==> config.mk <==
export PLATFORM = asap7
export DESIGN_NAME = crack_result_collector
export DESIGN_NICKNAME = d
export VERILOG_FILES = /design/src/rtl/crack_result_collector.sv
export SDC_FILE = /design/constraint.sdc
export NUM_CORES = 1
export LEC_CHECK = 0
export ABC_AREA = 1
export BUFFER_PORTS_ARGS = -buffer_cell BUFx2_ASAP7_75t_R
export CORE_UTILIZATION = 49
export CORNER = TC
export CTS_CLUSTER_DIAMETER = 40
export DETAILED_ROUTE_END_ITERATION = 10
export GPL_TIMING_DRIVEN = 0
export HOLD_SLACK_MARGIN = 5.0
export PLACE_DENSITY = 0.77
export SLEW_MARGIN = 25
export SYNTH_ARGS = -nofsm -noshare
export SYNTH_HDL_FRONTEND = slang
export SYNTH_SLANG_ARGS = --single-unit
==> constraint.sdc <==
# times in ps, capacitances in fF
create_clock -name clock -period 270 [get_ports clock]
set_clock_uncertainty 20 [all_clocks]
set_input_delay 13.5 -clock clock [delete_from_list [all_inputs] [get_ports clock]]
set_output_delay 13.5 -clock clock [all_outputs]
set_load 1 [all_outputs]
==> src/rtl/crack_result_collector.sv <==
// Collects results from parallel RC4 key-search cores: picks the first winner, halts all
// cores, latches key and search time, then streams the winner's decrypted message out.
module crack_nf_lane (
  input  logic clock,
  input  logic reset_n,
  input  logic en,
  input  logic not_found,
  output logic nf_seen
);
  always_ff @(posedge clock or negedge reset_n)
    if (!reset_n)              nf_seen <= 1'b0;
    else if (en && not_found)  nf_seen <= 1'b1;
endmodule

module crack_result_collector #(
  parameter int NUM_CORES = 4,
  parameter int KEY_W     = 24,
  parameter int MSG_LEN   = 32,
  parameter int ADDR_W    = 5
) (
  input  logic                       clock,
  input  logic                       reset_n,
  input  logic [NUM_CORES-1:0]       found,
  input  logic [NUM_CORES-1:0]       not_found,
  input  logic [NUM_CORES*KEY_W-1:0] core_key,
  input  logic [NUM_CORES*8-1:0]     msg_q,
  output logic [ADDR_W-1:0]          msg_address,
  output logic                       halt,
  output logic [KEY_W-1:0]           result_key,
  output logic [1:0]                 winner_idx,
  output logic [31:0]                elapsed,
  output logic                       found_any,
  output logic                       all_failed,
  output logic [7:0]                 out_data,
  output logic                       out_valid,
  input  logic                       out_ready,
  output logic                       out_last,
  output logic                       done
);
  typedef enum logic [2:0] {SEARCH, RD_WAIT, STREAM, DONE_S, FAIL_S} state_t;
  localparam logic [ADDR_W-1:0] LAST_ADDR = ADDR_W'(MSG_LEN - 1);

  state_t               state, state_nxt;
  logic [NUM_CORES-1:0] nf_seen;
  logic [1:0]           pick;
  logic                 any_found, all_nf;
  logic                 in_search, load, accept;

  for (genvar i = 0; i < NUM_CORES; i++) begin : g_lane
    crack_nf_lane u_lane (
      .clock     (clock),
      .reset_n   (reset_n),
      .en        (in_search),
      .not_found (not_found[i]),
      .nf_seen   (nf_seen[i])
    );
  end

  // Lowest asserted index wins a simultaneous report.
  always_comb begin
    pick = '0;
    for (int i = NUM_CORES - 1; i >= 0; i--)
      if (found[i]) pick = 2'(i);
  end

  assign any_found = |found;
  assign all_nf    = &(nf_seen | not_found);

  always_ff @(posedge clock or negedge reset_n)
    if (!reset_n) state <= SEARCH;
    else          state <= state_nxt;

  always_comb begin
    state_nxt = state;
    case (state)
      SEARCH:  if (any_found)   state_nxt = RD_WAIT;
               else if (all_nf) state_nxt = FAIL_S;
      RD_WAIT: state_nxt = STREAM;
      STREAM:  if (out_valid && out_ready) state_nxt = out_last ? DONE_S : RD_WAIT;
      DONE_S:  state_nxt = DONE_S;
      FAIL_S:  state_nxt = FAIL_S;
      default: state_nxt = SEARCH;
    endcase
  end

  always_comb begin
    in_search = (state == SEARCH);
    load      = (state == STREAM) && !out_valid;
    accept    = (state == STREAM) && out_valid && out_ready;
    done      = (state == DONE_S);
  end

  // Memory q is valid in the first STREAM cycle; it is captured there and held until accepted.
  always_ff @(posedge clock or negedge reset_n)
    if (!reset_n) begin
      msg_address <= '0;
      halt        <= 1'b0;
      result_key  <= '0;
      winner_idx  <= '0;
      elapsed     <= '0;
      found_any   <= 1'b0;
      all_failed  <= 1'b0;
      out_data    <= '0;
      out_valid   <= 1'b0;
      out_last    <= 1'b0;
    end else begin
      if (in_search) begin
        if (any_found) begin
          result_key  <= core_key[int'(pick)*KEY_W +: KEY_W];
          winner_idx  <= pick;
          halt        <= 1'b1;
          found_any   <= 1'b1;
          msg_address <= '0;
        end else begin
          if (all_nf) begin
            all_failed <= 1'b1;
            halt       <= 1'b1;
          end
          if (elapsed != '1) elapsed <= elapsed + 32'd1;
        end
      end
      if (load) begin
        out_data  <= msg_q[int'(winner_idx)*8 +: 8];
        out_last  <= (msg_address == LAST_ADDR);
        out_valid <= 1'b1;
      end
      if (accept) begin
        out_valid <= 1'b0;
        if (!out_last) msg_address <= msg_address + 1'b1;
      end
    end
endmodule

## Yosys cells after proc, flatten, opt, wreduce, memory -nomap -nowiden

Index checks and enable logic that the tools add are counted.

- $add $sub $neg: 2
- $mul: 1
- Equality and inequality tests: 8
- Shift-type cells: 2
- Mux-type cells: 17
- Bitwise gates (word level): 2
- Reductions and logical operators: 19

Operators with widths:

| operator | count |
|---|---|
| $shiftx A96 B8 Y24 | 1 |
| $add A32 B1 Y32 const B | 1 |
| $ne A32 B32 Y1 const B | 1 |
| $shiftx A32 B6 Y8 | 1 |
| $mux W5 | 4 |
| $pmux W3 S5 | 1 |
| $mux W2 | 5 |
| $mux W3 | 3 |
| $logic_and A1 B1 Y1 | 8 |
| $eq A3 B2 Y1 const B | 2 |
| $reduce_and A2 Y1 | 3 |
| $reduce_and A6 Y1 | 1 |
| $add A5 B1 Y5 const B | 1 |
| $eq A5 B5 Y1 const B | 1 |
| $mul A2 B2 Y4 const B | 1 |
| $mux W1 | 4 |
| $or A4 B4 Y4 | 1 |
| $reduce_and A4 Y1 | 1 |
| $reduce_bool A2 Y1 | 2 |
| $reduce_or A4 Y1 | 1 |
| $eq A3 B1 Y1 const B | 1 |
| $eq A3 B3 Y1 const B | 1 |
| $logic_not A3 Y1 | 1 |
| $ne A3 B3 Y1 const B | 1 |
| other kinds (4) | 4 |

- Register bits: 83
- Input port bits: 139
- Logic and storage cells: 66

## Logic depth before layout (Yosys ltp)

Gate-level depths: netlist of run 1.

- Word-level depth: 6
- Gate-level depth with buffers: 9

## Cells and area by module

Synthesis of run 1 repeated with hierarchy kept, for this count alone.

- Cells, all modules: 726
- Area total of the unflattened synthesis: 90.775 sq um

Modules (own cells, without submodules):

| module | times used | cells each | area each (sq um) | sequential area each (sq um) |
|---|---|---|---|---|
| crack_result_collector | 1 | 702 | 87.976 | 29.947 |
| crack_nf_lane | 4 | 6 | 0.700 | 0.379 |

## Least setup slack after synthesis of run 1

Ideal clock, no wire load.

- Kind: reg2reg
- Start point: register elapsed[0]
- End point: register elapsed[30]
- Library setup time: 20.8 ps
- Arrival: 264.4 ps
- Required time: 229.2 ps
- Setup slack: -35.2 ps
- Stages on the path, launching flop included: 9
- Path buffers: 1
- Cells stage by stage: DFFASRHQNx1 NOR2x2 NAND2x2 NOR2x2 AND2x4 AOI21x1 BUFx6f OAI21x1 NAND2x2

- Longest elaborated chain between the ends: 2
- Elaborated cells between the ends (all ways): 3
- Those cells by class: add/sub (1); eq/ne (1); reduce/logical (1)

Ends and longest elaborated chain:

| item | RTL line | text |
|---|---|---|
| from (decl) | 31 | `output logic [31:0] elapsed,` |
| from (signal assigned) | 119 | `if (elapsed != '1) elapsed <= elapsed + 32'd1;` |
| parallel branches: the longest is 2 deep, another holds $add A32 B1 Y32 | n/a |  |

Parallel ways; which one is timed is not known.
A chain may end at the register's enable or synchronous reset.

## Worst setup path in the final report of run 1

Same ends and word-level chain as after synthesis.

==> results of run 1 <==
[worst max-delay path by stage]
stage	startpoint	to	slack, ps	cells past startpoint
after floorplan	elapsed[0]$_DFFE_PN0P_	elapsed[30]$_DFFE_PN0P_	-33	8
after global placement	elapsed[0]$_DFFE_PN0P_	elapsed[30]$_DFFE_PN0P_	-67	8
after detailed placement	elapsed[0]$_DFFE_PN0P_	elapsed[3]$_DFFE_PN0P_	-70	8
after CTS	elapsed[1]$_DFFE_PN0P_	elapsed[26]$_DFFE_PN0P_	-18	9
after global routing	elapsed[7]$_DFFE_PN0P_	elapsed[30]$_DFFE_PN0P_	-30	8
final	elapsed[0]$_DFFE_PN0P_	elapsed[30]$_DFFE_PN0P_	-23	8
[worst min-delay path, stage by stage]
cell	delay, ps
BUFx2	15
BUFx2	18
BUFx2	18
INVx1	10
AOI21x1	12
AOI21x1	14
AOI21x1	9
[cell usage in the layout, fill, tap and decap left out, drive strengths merged]
cell type  count
XNOR2          1
AO21          67
TIEHI         83
OAI21         53
NAND2         68
OR3            5
AOI21         88
OR4            1
NOR3           4
AND2          13
NOR2         117
AND3           7
BUF          710
XOR2          16
DFFASRHQN     83
NAND3          8
OA21          40
INV          151
[metal layers]
metal | part of all wire (%) | track usage [%]
M2 | 27 | 25.9
M7 | 0.24 | 0
M3 | 53 | 29.5
M4 | 14 | 5.88
M5 | 5.8 | 5.08
M6 | 0.061 | 0
[cells by family after synthesis]
family	count (synthesis)	synth area share, %
compound gates	248	28.6
xor+xnor	17	2.95
buf+inv	183	11.0
flops	83	34.1
other cells	1	0.0474
simple gates	223	23.4
[state kept, by name (all words and copies together), names as in the netlist]
signal                 flops
elapsed                   32
msg_address                5
result_key                24
out_valid                  1
halt                       1
found_any                  1
winner_idx                 2
out_last                   1
all_failed                 1
out_data                   8
g_lane.u_lane.nf_seen      4
state                      3
[Yosys cell counts, types with 2 or more instances]
master and n:
OAI21x1 53, NOR2x1 103, BUFx3 6, BUFx4 2, OR3x1 5, NAND2x2 5
BUFx2 18, BUFx6f 4, NAND3x1 8, DFFASRHQNx1 83, AO21x1 67, INVx1 144
INVx2 5, AND2x2 12, AND3x1 6, NOR2x2 14, XOR2x2 16, OA21x2 40
NAND2x1 63, AOI21x1 88, NOR3x1 4, BUFx12f 3
[power by group through the flow]
| stage | logic, mW | clock network, mW | registers [mW] |
|---|---|---|---|
| 2_1_floorplan | 0.606 | 0 | 0.491 |
| 3_3_place_gp | 0.807 | 0 | 0.496 |
| 3_5_place_dp | 0.814 | 0 | 0.497 |
| 4_1_cts | 0.981 | 0.256 | 0.478 |
| 5_1_grt | 1.12 | 0.269 | 0.487 |
| 6_report | 1.08 | 0.258 | 0.483 |
[stage by stage]
step	cell area (sq um)	cells	TNS [ps]	hold WS [ps]	total power [mW]
after floorplan	96.3	837	-785	-27.7	1.10
after global placement	115	1152	-2246	19.7	1.30
after detailed placement	116	1154	-2441	5.26	1.31
after CTS	141	1469	-406	-35.8	1.72
after global routing	154	1615	-876	7.59	1.88
final	154	1615	-569	6.40	1.82
[timing repair]
item                                    CTS  global route
setup buffers                            50            25
pin swaps                                13            15
hold endpoints to repair                130            33
hold buffers                            246           120
gates cloned                              3             1
endpoints found under the setup margin   74            68
gates resized for setup                  25            31
[area by class of cell]
cell class	instances	area [sq um]
repair buffers	662	50.8
flip-flops and latches	83	31.5
well taps	100	2.92
multi-input cells	488	52.5
clock buffers	14	1.75
clock inverters	2	0.175
tie cells	83	3.63
fillers	734	30.3
plain buffers	34	4.20
inverters	149	6.72
==> metrics.csv, run 1 <==
stage;metric;value;unit
run_status;status;finished, violations left;
run_status;violations;negative setup slack;
drt;wl_per_cell;2.04;um
sta;min_period;293;ps
die;dieArea;247;sq um
cts;clkTransAtPathRegs;27;ps
die;core_area;184;sq um
min_path;worstHoldPathType;input port to flop;
sta;fin_crit_sh;109;%
power_and_ir_drop;pwr-share-comb;59.3;%
place;place_congestion;0.587;
synthesis;syn-cell-area;92.3;sq um
critical_path;r2r_end;elapsed[30]$_DFFE_PN0P_;
global_route;grt_pass1_wl;4310;um
drt;wl_m2;903;um
critical_path;cp_num_buf_inv;1;
critical_path;path_class;flop to flop;
min_path;hold_depth;7;
cts;h-tree-depth;3;
global_route;grt_pass1_vias;8994;
power_and_ir_drop;pwr-share-seq;26.5;%
drt;firstDrtPassIters;6;
critical_path;cp-end-kind;flop;
finish;syn2layout_area_growth;66.9;%
die;start_util;50.1;%
global_route;grt-ovfl-total;0;
cts;cts_tree;built;
finish;utilization;83.6;%
cts;clock_latency;65;ps
power_and_ir_drop;internal-power;1.09;mW
synthesis;synth_area_leaders;DFFASRHQNx1 34%, AOI21x1 11%, NOR2x1 9.8%;
die;ios;216;
sta;tightest_slew;122;ps
sta;rsz0062_at_grt;true;
sta;slew_viol_final;0;
drt;wl_m3;1730;um
die;placementRows;50;
global_route;grt.total_usage;13.6;%
critical_path;crit_chain;NOR2x2 -> NAND2x2 -> NOR2x2 -> AND2x4 -> AOI21x1 -> BUFx6f -> OAI21x1 -> NAND2x2;
drt;antenna_left;0;
power_and_ir_drop;clock_power_share;14.2;%
synthesis;netlist_instances;755;
critical_path;max_stage_delay;71;ps
power_and_ir_drop;p_switching;0.729;mW
cts;root_buffer;BUFx4;
power_and_ir_drop;p_leak;137;nW
drt;wirelength;3300;um
synthesis;yosysSeqAreaShare;34.1;%
cts;cts_buffers;9;
finish;drive_above_1_share;55.6;%
power_and_ir_drop;ir_worst_vdd;4.73;mV
critical_path;cp.arrival;321;ps
synthesis;ys_types;28;
cts;clkSinkCount;83;
place;pre_cts_slack;-70.3;ps
flow_run;cap_violations;0;
sta;setup_ws;-23.2;ps
sta;hold_viol;0;
die;die_width;15.7;um
drt;drc_errors;0;
critical_path;crit_family;simple AND/OR/NAND/NOR gates;
synthesis;synth_top_cell_area_share;34.1;%
cts;cts_buffer_depth;2;
synthesis;yosys_warnings;1;
min_path;min_from;core_key[83];
power_and_ir_drop;power.share.switching;40.0;%
place;hpwlAfterDp;1760;um
drt;wl_m4;458;um
finish;diodes;0;
min_path;hold-path-endpoint;result_key[11]$_DFFE_PN0P_;
finish;nets;1649;
global_route;grt_max_degree;34;
sta;setup_viol;42;
critical_path;worstReg2RegStart;elapsed[0]$_DFFE_PN0P_;
place;io_buffers;215;
synthesis;ys.flop_type;DFFASRHQNx1;
sta;fmax;3410;MHz
synthesis;async_reset_ff_share;100;%
drt;via_per_inst;6.34;
critical_path;reg2reg_depth;8;
critical_path;startpoint_type;flop;
drt;drt_iter0_markers;148;
critical_path;crit_path_max_fanout;10;
synthesis;ys_seq_elements;83;
critical_path;worstPathRequired;298;ps
die;fp.dieH;15.7;um
power_and_ir_drop;p_per_area;11800;nW/um^2
critical_path;rrSetupSlack;-23;ps
drt;vias;10245;
synthesis;yosys.area.top_type;DFFASRHQNx1;
critical_path;cp_slowest_cell;DFFASRHQNx1;
sta;maxSlewHeadroom;61.8;%
synthesis;syn-mean-instance-area;0.122;sq um
No activity file was read; power rests on OpenSTA's default activity.
==> inputs of run 2 (changes only) <==
- HOLD_SLACK_MARGIN: 5.0 -> 3.0
- SETUP_SLACK_MARGIN: unset -> 20.0
==> metrics.csv, run 2 (same netlist as run 1, synthesis figures left out) <==
stage;metric;value;unit;change
finish;syn2layout_area_growth;66.6;%;was 66.9%
die;placementRows;50;;unchanged
global_route;grt-ovfl-total;0;;unchanged
finish;layout_common_cells;588 x BUFx2, 131 x INVx1, 95 x NOR2x1, 88 x AOI21x1;;was 595 x BUFx2, 137 x INVx1, 94 x NOR2x1, 88 x AOI21x1
drt;drc_errors;0;;unchanged
place;io_buffers;215;;unchanged
die;dieArea;247;sq um;unchanged
sta;tightest_slew;121;ps;was 122 ps
finish;largest_reg_flops;32;;unchanged
cts;h-tree-depth;3;;unchanged
power_and_ir_drop;fin_total_pwr;1.88;mW;was 1.82 mW
place;hpwlAfterDp;1820;um;was 1760 um
cts;cts_buffers;9;;unchanged
global_route;grt_max_degree;34;;unchanged
finish;fill_cells;766;;was 734
critical_path;crit_chain;NOR2x1 -> NAND2x1 -> NOR2x2 -> AND2x4 -> AOI21x1 -> BUFx6f -> AOI21x1 -> NOR2x2;;was NOR2x2 -> NAND2x2 -> NOR2x2 -> AND2x4 -> AOI21x1 -> BUFx6f -> OAI21x1 -> NAND2x2
critical_path;max_stage_delay;71;ps;about the same
finish;final_common_cell;BUFx2;;unchanged
power_and_ir_drop;ir_worst_vdd;4.58;mV;was 4.73 mV
die;core_area;184;sq um;unchanged
critical_path;crit_path_max_fanout;5;;was 10
sta;maxSlewHeadroom;62.2;%;was 61.8%
finish;nets;1645;;was 1,649
sta;rsz0062_at_grt;true;;unchanged
critical_path;path_class;flop to flop;;unchanged
die;ios;216;;unchanged
drt;via_per_inst;6.44;;was 6.34
finish;drive_above_1_share;55.1;%;was 55.6%
cts;root_buffer;BUFx4;;unchanged
die;die_width;15.7;um;unchanged
critical_path;cp.arrival;320;ps;was 321 ps
drt;drt_iter0_markers;138;;was 148
cts;clock_latency;66;ps;was 65 ps
power_and_ir_drop;p_leak;137;nW;about the same
global_route;busiest_layer;M3;;unchanged
global_route;grt_use_m4;5.67;%;was 5.88%
global_route;grt_pass1_vias;9041;;was 8,994
global_route;grt_util_m2;27.4;%;was 25.9%
finish;top_regs;elapsed x32, result_key x24, out_data x8;;unchanged
flow_run;cap_violations;0;;unchanged
critical_path;reg2reg_depth;8;;unchanged
drt;firstDrtPassIters;3;;was 6
global_route;m3_usage;31.1;%;was 29.5%
cts;cts_tree;built;;unchanged
global_route;grt_pass1_wl;4450;um;was 4310 um
cts;clkSinkCount;83;;unchanged
cts;cts_buffer_depth;2;;unchanged
drt;vias;10369;;was 10,245
drt;wirelength;3350;um;was 3300 um
critical_path;startpoint_type;flop;;unchanged
global_route;grt.total_usage;14.2;%;was 13.6%
run_status;status;finished, violations left;;unchanged
sta;setup_viol;41;;was 42
drt;antenna_left;0;;unchanged
finish;utilization;83.4;%;was 83.6%
sta;hold_viol;0;;unchanged
min_path;hold_depth;6;;was 7
finish;largest-register;elapsed;;unchanged
place;place_congestion;0.578;;was 0.587
critical_path;cp-end-kind;flop;;unchanged
die;fp.dieH;15.7;um;unchanged
sta;fmax;3410;MHz;about the same
min_path;worstHoldPathType;input port to flop;;unchanged
cts;clkTransAtPathRegs;25;ps;was 27 ps
sta;setup_ws;-23.2;ps;about the same
sta;slew_viol_final;0;;unchanged
critical_path;cp_slowest_cell;DFFASRHQNx1;;unchanged
power_and_ir_drop;p_per_area;12200;nW/um^2;was 11,800 nW/um^2
drt;wl_per_cell;2.08;um;was 2.04 um
run_status;violations;negative setup slack;;unchanged
finish;diodes;0;;unchanged
sta;fin_crit_sh;109;%;about the same
critical_path;worstPathRequired;297;ps;was 298 ps
die;start_util;50.1;%;unchanged
sta;min_period;293;ps;about the same
## run 2: changes by cell type in the layout (fill, tap and decap cells not counted), sizes merged
cell  previous run  this run
BUF            710       705
NOR2           117       118
## run 2: worst max-delay path: cells and delay by family, from the launching register on
kind,cells,cell delay (ps)
and+or+nand+nor,5,106
DFF,1,71
AOI/OAI and AO/OA,2,44
buffers and inverters,1,30
## run 2: final cells by class
| cell class | instances | area, sq um | share of cell area (%) |
|---|---|---|---|
| clock buffers | 14 | 1.75 | 1.14 |
| inverters | 149 | 6.91 | 4.49 |
| repair buffers | 657 | 50.7 | 33.0 |
| tie cells | 83 | 3.63 | 2.36 |
| flip-flops and latches | 83 | 31.5 | 20.5 |
| multi-input cells | 489 | 51.8 | 33.7 |
| plain buffers | 34 | 4.42 | 2.87 |
| clock inverters | 2 | 0.175 | 0.114 |
| well taps | 100 | 2.92 | 1.90 |
## run 2: metal layers
layer	part of all wire (%)	routed length, um
M7	0	0
M6	0.060	2
M5	5.6	188
M4	13	446
M3	53	1770
M2	28	939
## run 2: timing repair
action                                  in CTS  in global routing
hold endpoints to repair                   130                 32
hold buffers                               248                112
endpoints found under the setup margin      76                 79
pin swaps                                   32                 18
gates cloned                                 3                  2
resized for setup                           44                 19
setup buffers                               63                 13
## run 2: through the flow
stage	instances	TNS, ps	worst slack (ps)	hold slack, ps	instance area [sq um]
6_report	1611	-492	-23.2	4.01	154
5_1_grt	1611	-887	-28.2	3.05	154
4_1_cts	1484	-223	-14.2	-35.8	144
3_5_place_dp	1154	-2199	-68.0	2.80	116
3_3_place_gp	1152	-2088	-66.2	19.4	115
2_1_floorplan	837	-816	-33.5	-27.7	96.6
## run 2: worst paths after layout
kind,startpoint,end,slack [ps]
max,elapsed[5]$_DFFE_PN0P_,elapsed[23]$_DFFE_PN0P_,-23
min,core_key[51],result_key[3]$_DFFE_PN0P_,4
max reg2reg,elapsed[5]$_DFFE_PN0P_,elapsed[23]$_DFFE_PN0P_,-23
min reg2reg,found_any$_DFFE_PN0P_,found_any$_DFFE_PN0P_,36
max in group asynchronous,reset_n,elapsed[22]$_DFFE_PN0P_,125
min in group asynchronous,reset_n,result_key[13]$_DFFE_PN0P_,13
## run 2: report_power, final
part	switching, mW	leakage, nW	internal [mW]
combinational	0.574	120	0.564
sequential	0.0450	14.0	0.438
clock	0.131	2.44	0.123
